`src/rtl/seg_scan_pkg.sv`:
```
// Shared constants for the seven-segment scan decoder: segment codes, FSM states, digit count.
package seg_scan_pkg;

  localparam int unsigned NUM_DIGITS = 4;
  localparam int unsigned NIB_W      = 4;

  // Active-low segment codes {dp, g..a} with the decimal point off
  localparam logic [7:0] SEG_HEX_0 = 8'hC0;
  localparam logic [7:0] SEG_HEX_1 = 8'hF9;
  localparam logic [7:0] SEG_HEX_2 = 8'hA4;
  localparam logic [7:0] SEG_HEX_3 = 8'hB0;
  localparam logic [7:0] SEG_HEX_4 = 8'h99;
  localparam logic [7:0] SEG_HEX_5 = 8'h92;
  localparam logic [7:0] SEG_HEX_6 = 8'h82;
  localparam logic [7:0] SEG_HEX_7 = 8'hF8;
  localparam logic [7:0] SEG_HEX_8 = 8'h80;
  localparam logic [7:0] SEG_HEX_9 = 8'h90;
  localparam logic [7:0] SEG_HEX_A = 8'h88;
  localparam logic [7:0] SEG_HEX_B = 8'h83;
  localparam logic [7:0] SEG_HEX_C = 8'hC6;
  localparam logic [7:0] SEG_HEX_D = 8'hA1;
  localparam logic [7:0] SEG_HEX_E = 8'h86;
  localparam logic [7:0] SEG_HEX_F = 8'h8E;

  typedef enum logic {
    ST_COLLECT = 1'b0,
    ST_PUBLISH = 1'b1
  } scan_state_t;

endpackage

```
`src/rtl/seg7_to_hex.sv`:
```
// Combinational decode of an active-low seven-segment pattern (g..a) to a hex nibble.
module seg7_to_hex
  import seg_scan_pkg::*;
(
  input  logic [6:0]       seg,
  output logic [NIB_W-1:0] nibble,
  output logic             invalid
);

  logic [7:0] code;
  assign code = {1'b1, seg};

  always_comb begin
    nibble  = '0;
    invalid = 1'b0;
    case (code)
      SEG_HEX_0: nibble = 4'h0;
      SEG_HEX_1: nibble = 4'h1;
      SEG_HEX_2: nibble = 4'h2;
      SEG_HEX_3: nibble = 4'h3;
      SEG_HEX_4: nibble = 4'h4;
      SEG_HEX_5: nibble = 4'h5;
      SEG_HEX_6: nibble = 4'h6;
      SEG_HEX_7: nibble = 4'h7;
      SEG_HEX_8: nibble = 4'h8;
      SEG_HEX_9: nibble = 4'h9;
      SEG_HEX_A: nibble = 4'hA;
      SEG_HEX_B: nibble = 4'hB;
      SEG_HEX_C: nibble = 4'hC;
      SEG_HEX_D: nibble = 4'hD;
      SEG_HEX_E: nibble = 4'hE;
      SEG_HEX_F: nibble = 4'hF;
      default:   invalid = 1'b1;
    endcase
  end

endmodule

```
`src/rtl/seg_scan_decoder.sv`:
```
// Recovers a 4-digit hex value from a multiplexed seven-segment display scan.
// Optional macro SEG_SCAN_DP_EN captures per-digit decimal points; otherwise a lit dp is an error.
module seg_scan_decoder
  import seg_scan_pkg::*;
#(
  parameter int unsigned STABLE_CYCLES  = 4,
  parameter int unsigned TIMEOUT_CYCLES = 65535
) (
  input  logic        clk,
  input  logic        rst_n,
  input  logic [3:0]  AN,
  input  logic [7:0]  seg,
  output logic [15:0] value,
  output logic [3:0]  dp,
  output logic        frame_valid,
  output logic        frame_err,
  output logic        timeout
);

  localparam int unsigned STAB_W = 8;
  localparam int unsigned IDLE_W = 20;

  logic [3:0]        an_q;
  logic [7:0]        seg_q;
  logic [STAB_W-1:0] stab_cnt;
  logic [IDLE_W-1:0] idle_cnt;
  logic [15:0]       shadow;
  logic [3:0]        shadow_dp;
  logic [3:0]        seen;
  logic              err_flag;
  scan_state_t       state;

  logic             digit_ok_c;
  logic [1:0]       digit_idx_c;
  logic [3:0]       digit_oh_c;
  logic [NIB_W-1:0] nibble_c;
  logic             invalid_c;
  logic             dp_bit_c;
  logic             bad_c;
  logic             sample_c;
  logic             timeout_hit_c;

  seg7_to_hex u_dec (
    .seg     (seg_q[6:0]),
    .nibble  (nibble_c),
    .invalid (invalid_c)
  );

  // Only a single active-low anode identifies a digit
  always_comb begin
    digit_ok_c  = 1'b1;
    digit_idx_c = 2'd0;
    digit_oh_c  = ~an_q;
    case (an_q)
      4'b1110: digit_idx_c = 2'd0;
      4'b1101: digit_idx_c = 2'd1;
      4'b1011: digit_idx_c = 2'd2;
      4'b0111: digit_idx_c = 2'd3;
      default: digit_ok_c  = 1'b0;
    endcase
  end

`ifdef SEG_SCAN_DP_EN
  assign dp_bit_c = ~seg_q[7];
  assign bad_c    = invalid_c;
`else
  assign dp_bit_c = 1'b0;
  assign bad_c    = invalid_c | ~seg_q[7];
`endif

  assign sample_c      = digit_ok_c && (stab_cnt == STAB_W'(STABLE_CYCLES - 1));
  assign timeout_hit_c = !sample_c && (idle_cnt == IDLE_W'(TIMEOUT_CYCLES - 1));

  always_ff @(posedge clk or negedge rst_n) begin
    if (!rst_n) begin
      an_q        <= 4'hF;
      seg_q       <= 8'hFF;
      stab_cnt    <= '0;
      idle_cnt    <= '0;
      shadow      <= '0;
      shadow_dp   <= '0;
      seen        <= '0;
      err_flag    <= 1'b0;
      state       <= ST_COLLECT;
      value       <= '0;
      dp          <= '0;
      frame_valid <= 1'b0;
      frame_err   <= 1'b0;
      timeout     <= 1'b0;
    end else begin
      an_q  <= AN;
      seg_q <= seg;

      // Counter saturates just past the sample point so a held pair is taken once
      if ({AN, seg} != {an_q, seg_q}) begin
        stab_cnt <= '0;
      end else if (stab_cnt != STAB_W'(STABLE_CYCLES)) begin
        stab_cnt <= stab_cnt + STAB_W'(1);
      end

      if (sample_c) begin
        idle_cnt <= '0;
      end else if (idle_cnt != IDLE_W'(TIMEOUT_CYCLES)) begin
        idle_cnt <= idle_cnt + IDLE_W'(1);
      end

      if (sample_c) begin
        shadow[{digit_idx_c, 2'b00} +: NIB_W] <= nibble_c;
        shadow_dp[digit_idx_c]                <= dp_bit_c;
      end

      frame_valid <= 1'b0;
      timeout     <= timeout_hit_c;
      seen        <= seen | (sample_c ? digit_oh_c : 4'h0);
      err_flag    <= err_flag | (sample_c & bad_c);

      case (state)
        ST_COLLECT: begin
          // Publish the completed frame; a coincident sample starts the next one
          if (seen == 4'hF) begin
            state       <= ST_PUBLISH;
            value       <= shadow;
            dp          <= shadow_dp;
            frame_valid <= 1'b1;
            frame_err   <= err_flag;
            seen        <= sample_c ? digit_oh_c : 4'h0;
            err_flag    <= sample_c & bad_c;
          end
        end
        ST_PUBLISH: state <= ST_COLLECT;
        default:    state <= ST_COLLECT;
      endcase

      if (timeout_hit_c) begin
        seen     <= '0;
        err_flag <= 1'b0;
      end
    end
  end

endmodule

```
`config.mk`:
```
export PLATFORM = ihp-sg13g2
export DESIGN_NAME = seg_scan_decoder
export DESIGN_NICKNAME = d
export VERILOG_FILES = /design/src/rtl/seg_scan_pkg.sv /design/src/rtl/seg7_to_hex.sv /design/src/rtl/seg_scan_decoder.sv
export SDC_FILE = /design/constraint.sdc
export NUM_CORES = 1
export LEC_CHECK = 0
export ABC_AREA = 1
export BUFFER_PORTS_ARGS = -buffer_cell sg13g2_buf_2
export CAP_MARGIN = 5
export CELL_PAD_IN_SITES_DETAIL_PLACEMENT = 0
export CELL_PAD_IN_SITES_GLOBAL_PLACEMENT = 1
export CORE_UTILIZATION = 47
export DETAILED_ROUTE_END_ITERATION = 16
export GPL_TIMING_DRIVEN = 0
export HOLD_SLACK_MARGIN = 0.08
export PLACE_DENSITY_LB_ADDON = 0.1
export SLEW_MARGIN = 30
export SYNTH_ARGS = -nofsm -noshare
export SYNTH_HDL_FRONTEND = slang
export SYNTH_SLANG_ARGS = --single-unit
```
`constraint.sdc`:
```
create_clock -name clk -period 1.6 [get_ports clk]
set_input_delay 0.32 -clock clk [delete_from_list [all_inputs] [get_ports clk]]
set_output_delay 0.32 -clock clk [all_outputs]
set_load 0.02 [all_outputs]
```
# Word-level counts from Yosys, hierarchy flattened

Index checks and enable logic that the tools add are counted.

Output and inout port bits: 23
Register bits: 89
Input port bits: 14

Muxes and demuxes: 21
Equal/unequal tests: 25
Shift-type cells: 2
Bitwise operators: 9
Reductions and logical operators: 10
Add/subtract/negate cells: 3
$lt $le $gt $ge: 2

Operators with widths:

| operator                                                               | number |
|---|---|
| 4-bit case mux with 15 select lines                                    | 1 |
| 20-bit 2-to-1 mux                                                      | 2 |
| 7-bit == test, second input constant                                   | 4 |
| 7-bit by 5-bit == test with 1-bit output, second input constant        | 3 |
| 7-bit by 6-bit == test with 1-bit output, second input constant        | 3 |
| 20-bit by 1-bit adder with 20-bit output, second input constant        | 1 |
| 20-bit by 16-bit == test with 1-bit output, second input constant      | 1 |
| 20-bit by 16-bit != test with 1-bit output, second input constant      | 1 |
| 16-bit bitwise mux                                                     | 1 |
| 4-bit == test, second input constant                                   | 4 |
| 4-bit 2-to-1 mux                                                       | 4 |
| 8-bit 2-to-1 mux                                                       | 2 |
| 16-bit OR reduction                                                    | 1 |
| 4-bit by 6-bit variable shift with 16-bit output, first input constant | 1 |
| 4-bit by 6-bit variable part select with 16-bit output                 | 1 |
| 7-bit by 2-bit == test with 1-bit output, second input constant        | 2 |
| 7-bit by 4-bit == test with 1-bit output, second input constant        | 2 |
| 12-bit != test                                                         | 1 |
| 8-bit by 1-bit adder with 8-bit output, second input constant          | 1 |
| 8-bit by 2-bit == test with 1-bit output, second input constant        | 1 |
| 1-bit 2-to-1 mux                                                       | 8 |
| 8-bit by 3-bit != test with 1-bit output, second input constant        | 1 |
| 4-bit NOT                                                              | 2 |
| 7-bit by 3-bit == test with 1-bit output, second input constant        | 1 |
| 18 further kinds                                                       | 23 |

# Logic depth before layout (Yosys ltp)

Gate-level depths: netlist (run 1).

Word-level depth: 9
Depth in mapped cells: 11
Gate-level depth less buffers: 11

# Hierarchy

Synthesis (run 1) repeated with hierarchy kept, for this count alone.

Cells, all modules: 465
Area total of the unflattened synthesis: 7644.0 um2

By module, submodules not included:

| module           | times used | area an instance (um2) | cells an instance |
|---|---|---|---|
| seg_scan_decoder | 1          | 7019.8                 | 391 |
| seg7_to_hex      | 1          | 624.2                  | 74 |

# Worst setup path before layout (run 1)

No wires, ideal clock.

Path kind: flip-flop to flip-flop
From: register idle_cnt[1]
To: register idle_cnt[10]
Path buffers: 1
Clock period less this slack: 1.142 ns
Setup slack: 0.458 ns
Data required time: 1.481 ns
Cell stages (with the launch flop): 10
Arrival time: 1.023 ns
Cells stage by stage: dfrbpq_1 nand2_2 nor3_2 nand4_1 nor2_2 nand2_2 nor3_2 nand3_1 buf_4 nand2_1

Cells in the longest elaborated chain, start to end: 3
Elaborated cells on any way between the ends: 5
Those cells by class: add/sub (1); eq/ne (1); mux (2); reduce/logical (1)

RTL lines:

| element                                  | RTL line                | RTL |
|---|---|---|
| from (decl)                              | seg_scan_decoder.sv:26  | `logic [IDLE_W-1:0] idle_cnt;` |
| from (signal assigned)                   | seg_scan_decoder.sv:104 | `idle_cnt <= idle_cnt + IDLE_W'(1);` |
| 20-bit by 1-bit adder with 20-bit output | seg_scan_decoder.sv:104 |  |
| 20-bit 2-to-1 mux                        | seg_scan_decoder.sv:103 | `end else if (idle_cnt != IDLE_W'(TIMEOUT_CYCLES)) begin` |
| 20-bit 2-to-1 mux                        | seg_scan_decoder.sv:101 | `if (sample_c) begin` |

Parallel ways exist; a longest one is shown, timed or not. The select of a mux whose other input is x is not followed.
A chain may end at the register's enable or synchronous reset.

# Final worst setup path (run 1)

Ends and elaborated chain as after synthesis.

==> key figures, run 1 <==
GRT
  • Total gr overflow: 0
  • First-pass GRT wire length: roughly 19000 um
  • Vias in the first global route: around 3200
  • Initial antenna violation count: 0
  • Total track usage: 0.0653
  • Largest net degree at the start of global routing: 17

Setup path
  • CP max FO: 4
  • Critical path, cell by cell: nand2_2 > nor3_2 > nand4_1 > buf_1 > buf_1 > buf_1 > buf_1 > buf_1 > buf_1 > buf_1 > buf_1 > nand2_1 > nand3_1 > nand2_1
  • CP bufs+invs: 8
  • Critical path type: flip-flop to flip-flop
  • CP Capture Type: flip-flop
  • Worst setup path endpoint: idle_cnt[10]
  • Max stage delay cell, worst path: dfrbpq_1
  • CP startpoint: idle_cnt[1]
  • CP Depth: 14
  • Worst Setup Start Kind: flip-flop
  • R2R Path End: idle_cnt[10]
  • Most frequent CP cell: buf_1
  • Family with the most delay on the worst path: simple AND/OR/NAND/NOR gates
  • Worst r2r src: idle_cnt[1]
  • Critical Path RT: between 1.5 and 2 ns
  • WP data arrival: between 1.5 and 2 ns
  • Largest stage delay, worst path: 0.22 ns
  • R2r worst-path depth: 14
  • R2R Setup Slk: ~0.12 ns

Cells and area
  • Final cell count without fillers: roughly 520
  • Ratio of cells with drive above 1 in the final layout: 0.147
  • Filler cells: 815
  • Post-route cell area: 8350 um^2
  • Nets: 525
  • Inserted Diodes: 0
  • Layout area overhead: 15.3%

Timing
  • Fin. Hold Viols: 0
  • RSZ-0062 raised after global routing: false
  • Setup violations, final: 0
  • Fmax: approximately 680 MHz
  • Pins over their fanout limit: 1
  • Fin crit period: about 1.5 ns
  • Clock Skew: between 0.008 and 0.009 ns
  • Worst slew pin tran: roughly 0.48 ns
  • Slew HR: 0.809
  • Max Slew Vio Count: 0
  • Final period util: 0.924

Floorplanning
  • Core area: about 15000 um^2
  • Initial cell density of the core: 0.485
  • Die ar.: about 25000 um^2
  • Die width: ~160 um
  • Tap Count: 0
  • Row count: 32
  • Io pins: 37
  • Chip height: roughly 160 um

Drt
  • Vias: 2990
  • First-pass DRT Iterations: 4
  • DR vias/cell: 5.78
  • Drt wl/cell: about 22 um
  • Post-route ant nets: 0
  • DRC: 0
  • Iter 0 DRT Violations: about 100
  • Total Wirelength: 11500 um

Logic synthesis
  • Mapped Cells: 418
  • Synth top area cells: dfrbpq_1, nand2_1, nor2_1
  • Distinct cell type count after synthesis: 25
  • Ys flop type: dfrbpq_1
  • Synth top cells by count: dfrbpq_1, nand2_1, inv_1, nor2_1, nand3_1
  • #FFs+latches synth: 88
  • Synth warn: 1
  • Count leader, synth: dfrbpq_1
  • Post-synth top area share: 0.596
  • Leading area contributor after synthesis: dfrbpq_1
  • Syn_nets: roughly 430
  • Syn_area_per_cell: around 17 um^2
  • Seq/Total Area, Yosys: 0.596
  • Post-Syn Area: 7240 um^2

Power
  • Pwr/cell area: ~530 nW/um^2
  • Max IR drop VDD: 5.67 mV
  • Leakage power: 454 nW
  • Pwr Total: 4.41 mW

Placed design
  • RD Place Congestion: slightly below 0.5
  • Number of placed instances, taps included: approximately 480
  • Post-DP HPWL: between 8000 and 9000 um
  • Dpl cell area: 7720 um^2
  • IO Port Bufs: 36

CTS
  • CTS Sinks: between 80 and 90
  • Clock Tree Buf Depth: 2
  • CTS tree: built
  • Root buf cell: buf_4
  • Worst-Skew Late Latency: 0.34 ns
  • CTS Buf Count: 17
  • CTS clk-pin slew, worst paths: roughly 0.04 ns
  • Htree depth: 4

Run
  • Max_cap viols: 0

Run status
  • Failing checks: max-fanout violations
  • Status: finished, violations left

Worst hold path
  • Worst min path class: input port to flip-flop
worst reg2reg max path, stage delays in order (launching register included):
cell	delay (ns)
dfrbpq_1	0.22
nand2_2	0.09
nor3_2	0.14
nand4_1	0.20
buf_1	0.11
buf_1	0.07
buf_1	0.06
buf_1	0.06
buf_1	0.06
buf_1	0.06
buf_1	0.06
buf_1	0.06
nand2_1	0.03
nand3_1	0.08
nand2_1	0.05
worst min-delay path by stage:
| stage | start | endpoint | slack, ns | cells after the start |
|---|---|---|---|---|
| after floorplan | shadow_dp[0] | shadow_dp[0] | 0.26 | 2 |
| after global placement | shadow_dp[3] | shadow_dp[3] | 0.27 | 2 |
| after detailed placement | shadow_dp[0] | shadow_dp[0] | 0.27 | 2 |
| after CTS | seg[4] | seg_q[4] | 0.08 | 2 |
| after global routing | seg[6] | seg_q[6] | 0.09 | 2 |
| final | seg[7] | seg_q[7] | 0.11 | 2 |
registers in the layout, indices dropped and copies added, names as in the netlist:
signal / flops
value: 16
seg_q: 8
stab_cnt: 8
timeout: 1
seen: 4
frame_err: 1
frame_valid: 1
an_q: 4
err_flag: 1
idle_cnt: 20
shadow: 16
shadow_dp: 4
dp: 4
logic make-up (layout without fill, tap and decap cells):
logic type / after synthesis / count (layout) / synth area share
compound gates: 35 / 35 / 0.0441
mux: 17 / 17 / 0.0426
xor+xnor: 19 / 19 / 0.0381
simple gates: 199 / 199 / 0.232
buf+inv: 60 / 159 / 0.0479
flops: 88 / 88 / 0.596
through the flow:
stage | TNS [ns] | hold slack [ns] | setup WS [ns] | utilization
2_1_floorplan | 0 | 0.256 | 0.458 | -
3_3_place_gp | -4.77 | 0.270 | -0.0797 | 0.507
3_5_place_dp | -0.0326 | 0.269 | -0.0181 | 0.518
4_1_cts | 0 | 0.0833 | 0.0293 | 0.547
5_1_grt | 0 | 0.0872 | 0.00219 | 0.559
6_report | 0 | 0.106 | 0.121 | 0.559
area by class of cell:
class / instances / area, um^2 / area share
sequential: 88 / 4310 / 0.517
clock buffer: 17 / 392 / 0.0470
timing repair buffer: 74 / 660 / 0.0791
multi-input combinational: 270 / 2590 / 0.310
inverter: 54 / 294 / 0.0352
clock inverter: 8 / 43.5 / 0.00522
buffer: 6 / 52.6 / 0.00630
layer usage:
metal   global-route usage  vias up  wire length [um]
Metal4                   0        2                83
Metal3               0.113       26              5510
Metal2               0.152     1336              5860
Metal1                   -     1626                 -
Metal5                   0        -                 6
cell usage in the layout (no fill, tap or decap), drive strengths merged, types with 2 or more instances in the layout:
master	instances
nor4	8
dlygate4sd3	5
nand4	5
dfrbpq	88
a21oi	17
nand2b	8
nor3	22
nor2	51
nand2	75
inv	62
nand3	21
xor2	2
mux2	17
xnor2	17
o21ai	17
nor2b	7
buf	92
and3	2
power breakdown:
group | switching [mW] | internal, mW | total (mW)
clock network | 0.556 | 0.769 | 1.33
registers | 0.0114 | 2.97 | 2.98
logic | 0.0653 | 0.0405 | 0.106
total | 0.633 | 3.78 | 4.41
repair_timing:
| action | 4_1_cts | 5_1_grt |
|---|---|---|
| setup buffers | 0 | 11 |
| endpoints found under the hold margin | 0 | 5 |
| gates resized for setup | 1 | 7 |
| endpoints found under the setup margin | 6 | 20 |
| cloned | 0 | 0 |
| hold buffers | 0 | 5 |
| pin swaps | 0 | 3 |
No activity file was read; power rests on OpenSTA's default activity.
==> run 2, diff against run 1 <==
Settings changed: ABC_AREA 1 to 0, CORE_UTILIZATION 47 to 49.
==> run 2 against run 1 <==
The run still ends with max-fanout violations unresolved. Setup slack improved by 0.041 ns. Sequential share of layout area fell by 0.30 points. Wire length fell by 5.3%. Global-route usage barely moved. Synthesized cell count fell by 14%. Die area fell by 2.6%. Critical path depth fell by 6. Sequential power barely moved. Total power rose by 0.37%. Worst hold slack improved by 0.0047 ns. Largest cell class unchanged.
==> key figures, run 2 <==
Setup path
  • CP max FO: 8 (+4)
  • Worst r2r src: stab_cnt[4]
  • R2r worst-path depth: 8 (-6)
  • Max stage delay cell, worst path: or4_1
  • R2R Setup Slk: 0.16 ns (+0.04 ns)
  • CP Depth: 8 (-6)
  • Family with the most delay on the worst path: simple AND/OR/NAND/NOR gates
  • Most frequent CP cell: buf_4
  • CP Capture Type: flip-flop
  • Worst Setup Start Kind: flip-flop
  • Critical path, cell by cell: or4_1 > nor3_2 > o21ai_1 > buf_4 > buf_1 > or4_2 > buf_4 > mux2_1
  • CP startpoint: stab_cnt[4]
  • Critical path type: flip-flop to flip-flop
  • CP bufs+invs: 3 (-5)
  • Worst setup path endpoint: shadow[8]
  • Critical Path RT: 1.82 ns (about the same)
  • Largest stage delay, worst path: 0.23 ns (about the same)
  • WP data arrival: 1.65 ns (-0.05 ns)
  • R2R Path End: shadow[8]

Logic synthesis
  • Post-synth top area share: 0.591 (-0.00488)
  • Mapped Cells: 359 (-14%)
  • Seq/Total Area, Yosys: 0.591 (-0.00488)
  • #FFs+latches synth: 88 (unchanged)
  • Distinct cell type count after synthesis: 31 (+24%)
  • Leading area contributor after synthesis: dfrbpq_1
  • Count leader, synth: dfrbpq_1
  • Synth top cells by count: dfrbpq_1, mux2_1, nor2_1, nand2_1, xnor2_1
  • Synth top area cells: dfrbpq_1, mux2_1, xnor2_1
  • Post-Syn Area: 7300 um^2 (+0.83%)
  • Synth warn: 1 (unchanged)
  • Syn_nets: 373 (-14%)
  • Ys flop type: dfrbpq_1
  • Syn_area_per_cell: 20.3 um^2 (+17%)

Timing
  • Fin. Hold Viols: 0 (unchanged)
  • Slew HR: 0.901 (+0.0915)
  • RSZ-0062 raised after global routing: false
  • Max Slew Vio Count: 0 (unchanged)
  • Pins over their fanout limit: 1 (unchanged)
  • Fmax: 696 MHz (+2.9%)
  • Final period util: 0.899 (-0.0259)
  • Clock Skew: 0.00709 ns (-0.00104 ns)
  • Worst slew pin tran: 0.248 ns (-0.229 ns)
  • Setup ws final: 0.162 ns (+0.0415 ns)
  • Setup violations, final: 0 (unchanged)
  • Fin crit period: 1.44 ns (-0.0415 ns)
  • Setup TNS Final: 0 ns (unchanged)

CTS
  • Root buf cell: buf_4
  • Htree depth: 4 (unchanged)
  • Worst-Skew Late Latency: 0.33 ns (about the same)
  • Clock Tree Buf Depth: 2 (unchanged)
  • CTS tree: built
  • CTS Buf Count: 17 (unchanged)
  • CTS clk-pin slew, worst paths: 0.04 ns (about the same)
  • CTS Sinks: 88 (unchanged)

GRT
  • Largest net degree at the start of global routing: 17 (unchanged)
  • First-pass GRT wire length: 18200 um (-5.0%)
  • Vias in the first global route: 2945 (-7.7%)
  • Total track usage: 0.0651 (-0.000135)
  • Initial antenna violation count: 0 (unchanged)
  • Total gr overflow: 0 (unchanged)

Drt
  • Drt wl/cell: 23.9 um (+7.6%)
  • First-pass DRT Iterations: 4 (unchanged)
  • DR vias/cell: 5.84 (+0.97%)
  • DRC: 0 (unchanged)
  • Vias: 2657 (-11%)
  • Iter 0 DRT Violations: 117 (+14%)
  • Post-route ant nets: 0 (unchanged)
  • Total Wirelength: 10900 um (-5.3%)

Run status
  • Failing checks: max-fanout violations
  • Status: finished, violations left

Floorplanning
  • Chip height: 157 um (-1.3%)
  • Initial cell density of the core: 0.513 (+0.0278)
  • Row count: 31 (-3.1%)
  • Die ar.: 24700 um^2 (-2.6%)
  • Io pins: 37 (unchanged)
  • Core area: 14200 um^2 (-4.6%)
  • Tap Count: 0 (unchanged)
  • Die width: 157 um (-1.3%)

Cells and area
  • Ratio of cells with drive above 1 in the final layout: 0.149 (+0.00245)
  • Final Util: 0.590 (+0.0304)
  • Biggest regs: idle_cnt (20), shadow (16), value (16)
  • Final cell count without fillers: 455 (-12%)
  • Max FFs per register: 20 (unchanged)
  • Nets: 463 (-12%)
  • Most frequent cells in the layout: dfrbpq_1, buf_2, mux2_1
  • Inserted Diodes: 0 (unchanged)
  • Layout area overhead: 15.0%
  • Biggest register: idle_cnt
  • Most common cell after layout, fill and taps aside: dfrbpq_1
  • Filler cells: 718 (-12%)

Run
  • Max_cap viols: 0 (unchanged)

Placed design
  • Post-DP HPWL: 8080 um (-6.6%)
  • IO Port Bufs: 36 (unchanged)
  • RD Place Congestion: 0.492 (-0.49%)
  • Number of placed instances, taps included: 420 (-12%)
  • DP Worst Slack: -0.0181 ns (+0.0000105 ns)

Power
  • Leakage power: 416 nW (-8.3%)
  • Pwr/cell area: 527 nW/um^2 (-0.17%)
  • Pwr Total: 4.43 mW (+0.37%)
  • Max IR drop VDD: 6.54 mV (+15%)

Worst hold path
  • Hold Path Depth: 2 (unchanged)
  • Worst min path class: input port to flip-flop
-- run 2: cell types whose count changed after synthesis, moves of 11 or more --
cell	delta
xor2_1	+14
inv_1	-34
mux2_1	+21
nand2_1	-44
nor3_1	-11
nor2_1	-20
-- run 2: worst min path at each step --
stage | startpoint | to | slack, ns
after CTS | AN[0] | an_q[0] | 0.09
after detailed placement | shadow_dp[2] | shadow_dp[2] | 0.27
after global placement | shadow_dp[3] | shadow_dp[3] | 0.26
final | seg[5] | seg_q[5] | 0.11
after global routing | AN[1] | an_q[1] | 0.08
after floorplan | shadow_dp[0] | shadow_dp[0] | 0.25
-- run 2: where the power goes --
part	switching [mW]	total, mW	internal (mW)
clock network	0.550	1.32	0.768
logic	0.0774	0.133	0.0551
registers	0.00813	2.97	2.97
total	0.636	4.43	3.79
-- run 2: logic make-up after synthesis --
kind of cell / after synthesis / share of synthesized area
AOI/OAI and AO/OA: 24 / 0.0318
xor gates and xnor gates: 37 / 0.0736
buffers and inverters: 37 / 0.0353
DFF: 88 / 0.591
muxes: 38 / 0.0945
and+or+nand+nor: 135 / 0.174
-- run 2: layer usage --
layer	wire, um	vias to the layer above	part of all wire	global-route usage
Metal4	71	0	0.0065	0
Metal1	-	1467	-	-
Metal5	0	-	0	0
Metal3	5070	14	0.47	0.110
Metal2	5720	1176	0.53	0.155
-- run 2: worst reg2reg max path: stages (launching register included) --
cell and delay (ns):
dfrbpq_1 0.21, or4_1 0.23, nor3_2 0.11, o21ai_1 0.07
buf_4 0.09, buf_1 0.14, or4_2 0.24, buf_4 0.11
mux2_1 0.13
-- run 2: cell type report --
cell class / count / area, um^2 / share of cell area
clock inverter: 8 / 43.5 / 0.00519
multi-input combinational: 234 / 2730 / 0.325
sequential: 88 / 4310 / 0.514
clock buffer: 17 / 392 / 0.0467
buffer: 17 / 149 / 0.0177
inverter: 20 / 109 / 0.0130
timing repair buffer: 71 / 659 / 0.0785
-- run 2: what timing repair did --
item	4_1_cts	5_1_grt
hold buffers	0	8
gates resized for setup	0	1
hold endpoints to repair	0	8
endpoints found under the setup margin	4	10
setup buffers	2	0
pin swaps	1	0
gates cloned	0	0
-- run 2: stage by stage --
stage | area, um^2 | hold slack (ns)
3_3_place_gp | 7620 | 0.264
2_1_floorplan | 7300 | 0.255
6_report | 8390 | 0.110
4_1_cts | 8260 | 0.0878
5_1_grt | 8390 | 0.0835
3_5_place_dp | 7810 | 0.266
==> run 3, diff against run 2 <==
Settings changed: CELL_PAD_IN_SITES_DETAIL_PLACEMENT 0 to 1.
==> run 3 against run 2 <==
Sequential share of layout area is 0.38 points higher. Setup slack worse by 0.029 ns. Critical path type unchanged. Non-clock buffer count fell by 5. First-iteration DRC count down 24%. Global-route usage up 0.43 points. Clock-buffer cell count stayed put. Highest routed layer unchanged. Fmax shrank 2.0%. Worst hold slack gained 0.0010 ns. Register-to-register slack got worse by 0.03 ns. The run still ends with max-fanout violations unresolved. Cell count decreased by 1.1%. Critical endpoint is now shadow[1]. Combinational power decreased by 3%. Via count up 2.3%.
==> key figures, run 3 (same netlist as run 2, synthesis figures left out) <==
Run status
  • Status: finished, violations left
  • Failing checks: max-fanout violations

CTS
  • CTS clk-pin slew, worst paths: 0.03 ns (about the same)
  • CTS Sinks: 88 (unchanged)
  • Worst-Skew Late Latency: 0.33 ns (about the same)
  • Root buf cell: buf_4
  • CTS tree: built
  • Htree depth: 4 (unchanged)
  • CTS Buf Count: 17 (unchanged)
  • PostCTS Resize Cnt: 0 (unchanged)
  • Clock Tree Buf Depth: 2 (unchanged)

Cells and area
  • Filler cells: 853 (+19%)
  • Most frequent cells in the layout: dfrbpq_1, buf_2, mux2_1
  • Most common cell after layout, fill and taps aside: dfrbpq_1
  • Ratio of cells with drive above 1 in the final layout: 0.147 (-0.00278)
  • Inserted Diodes: 0 (unchanged)
  • Final Util: 0.585 (-0.00434)
  • Nets: 458 (-1.1%)
  • Post-route cell area: 8330 um^2 (-0.74%)
  • Max FFs per register: 20 (unchanged)
  • Biggest register: idle_cnt
  • Layout area overhead: 14.1%
  • Final cell count without fillers: 450 (-1.1%)
  • Biggest regs: idle_cnt (20), shadow (16), value (16)

Power
  • Pwr/cell area: 532 nW/um^2 (+0.96%)
  • Max IR drop VDD: 7.84 mV (+20%)
  • Leakage power: 379 nW (-9.0%)
  • Pwr Total: 4.43 mW (+0.22%)

Drt
  • Vias: 2718 (+2.3%)
  • First-pass DRT Iterations: 4 (unchanged)
  • Iter 0 DRT Violations: 89 (-24%)
  • Total Wirelength: 11800 um (+8.7%)
  • WL Metal2: 6450 um (+13%)
  • Metal4 wire length: 20 um (-72%)
  • DR vias/cell: 6.04 (+3.4%)
  • Drt wl/cell: 26.2 um (+9.9%)
  • Post-route ant nets: 0 (unchanged)
  • Metal3 wire length: 5320 um (+5.0%)
  • DRC: 0 (unchanged)

Setup path
  • Worst r2r src: stab_cnt[4]
  • CP max FO: 8 (unchanged)
  • Critical Path RT: 1.81 ns (about the same)
  • R2R Setup Slk: 0.13 ns (-0.03 ns)
  • Family with the most delay on the worst path: simple AND/OR/NAND/NOR gates
  • Largest stage delay, worst path: 0.23 ns (about the same)
  • R2r worst-path depth: 8 (unchanged)
  • Most frequent CP cell: buf_1
  • Worst Setup Start Kind: flip-flop
  • WP data arrival: 1.68 ns (+0.03 ns)
  • CP Depth: 8 (unchanged)
  • R2R Path End: shadow[1]
  • Critical path type: flip-flop to flip-flop
  • Critical path, cell by cell: or4_1 > nor3_2 > nor2b_1 > buf_2 > buf_1 > o21ai_1 > buf_1 > mux2_1
  • CP Capture Type: flip-flop
  • Max stage delay cell, worst path: or4_1
  • CP bufs+invs: 3 (unchanged)

Timing
  • Clock Skew: 0.00750 ns (+0.000409 ns)
  • Pins over their fanout limit: 1 (unchanged)
  • Slew HR: 0.896 (-0.00533)
  • Fin crit period: 1.47 ns (+0.0286 ns)
  • Setup violations, final: 0 (unchanged)
  • Fmax: 682 MHz (-2.0%)
  • RSZ-0062 raised after global routing: false
  • Fin. Hold Viols: 0 (unchanged)
  • Max Slew Vio Count: 0 (unchanged)
  • Hold Slack: 0.111 ns (+0.00105 ns)
  • Worst slew pin tran: 0.262 ns (+0.0134 ns)
  • Final period util: 0.916 (+0.0179)

GRT
  • Total gr overflow: 0 (unchanged)
  • First-pass GRT wire length: 19500 um (+7.0%)
  • Largest net degree at the start of global routing: 17 (unchanged)
  • Vias in the first global route: 3039 (+3.2%)
  • Total track usage: 0.0695 (+0.00432)
  • Initial antenna violation count: 0 (unchanged)

Worst hold path
  • Hold Crit Endpoint: an_q[3]
  • Worst min path class: input port to flip-flop
  • Hold Path Origin: AN[3]
  • Hold Path Depth: 2 (unchanged)

Floorplanning
  • Io pins: 37 (unchanged)
  • Core area: 14200 um^2 (unchanged)
  • Tap Count: 0 (unchanged)
  • Chip height: 157 um (unchanged)
  • Initial cell density of the core: 0.513 (unchanged)
  • Die ar.: 24700 um^2 (unchanged)
  • Row count: 31 (unchanged)
  • Die width: 157 um (unchanged)

Placed design
  • Dpl cell area: 7810 um^2 (unchanged)
  • IO Port Bufs: 36 (unchanged)
  • Number of placed instances, taps included: 420 (unchanged)
  • RD Place Congestion: 0.492 (unchanged)
  • Post-DP HPWL: 8850 um (+9.6%)

Run
  • Max_cap viols: 0 (unchanged)
-- run 3: layer usage --
metal | track usage | share of wire
Metal5 | 0 | 0
Metal3 | 0.114 | 0.45
Metal4 | 0 | 0.0017
Metal2 | 0.170 | 0.55
-- run 3: layout make-up --
class | count | area [um^2] | share of cell area
sequential | 88 | 4310 | 0.518
timing repair buffer | 66 | 597 | 0.0717
multi-input combinational | 234 | 2730 | 0.328
clock inverter | 8 | 43.5 | 0.00523
buffer | 17 | 149 | 0.0179
inverter | 20 | 109 | 0.0131
clock buffer | 17 | 392 | 0.0470
-- run 3: worst max-delay path by stage --
stage	start	to
finish	stab_cnt[4]	shadow[1]
CTS	stab_cnt[4]	shadow[2]
floorplan	stab_cnt[6]	shadow[4]
global route	stab_cnt[4]	idle_cnt[8]
global placement	rst_n	value[12]
detailed placement	stab_cnt[4]	shadow[4]
-- run 3: timing repair --
action | CTS | global route
endpoints found under the setup margin | 4 | 0
setup buffers | 1 | 0
hold buffers | 0 | 4
hold endpoints to repair | 0 | 4
-- run 3: metrics by stage --
| stage | TNS, ns | worst slack, ns |
|---|---|---|
| after CTS | 0 | 0.107 |
| after floorplan | 0 | 0.368 |
| after global routing | 0 | 0.00424 |
| after global placement | -2.37 | -0.0517 |
| after detailed placement | -0.0973 | -0.0283 |
| final | 0 | 0.134 |
-- run 3: report_power, final --
part | internal [mW] | switching [mW]
Combinational | 0.0499 | 0.0794
Clock | 0.768 | 0.563
Sequential | 2.97 | 0.00831
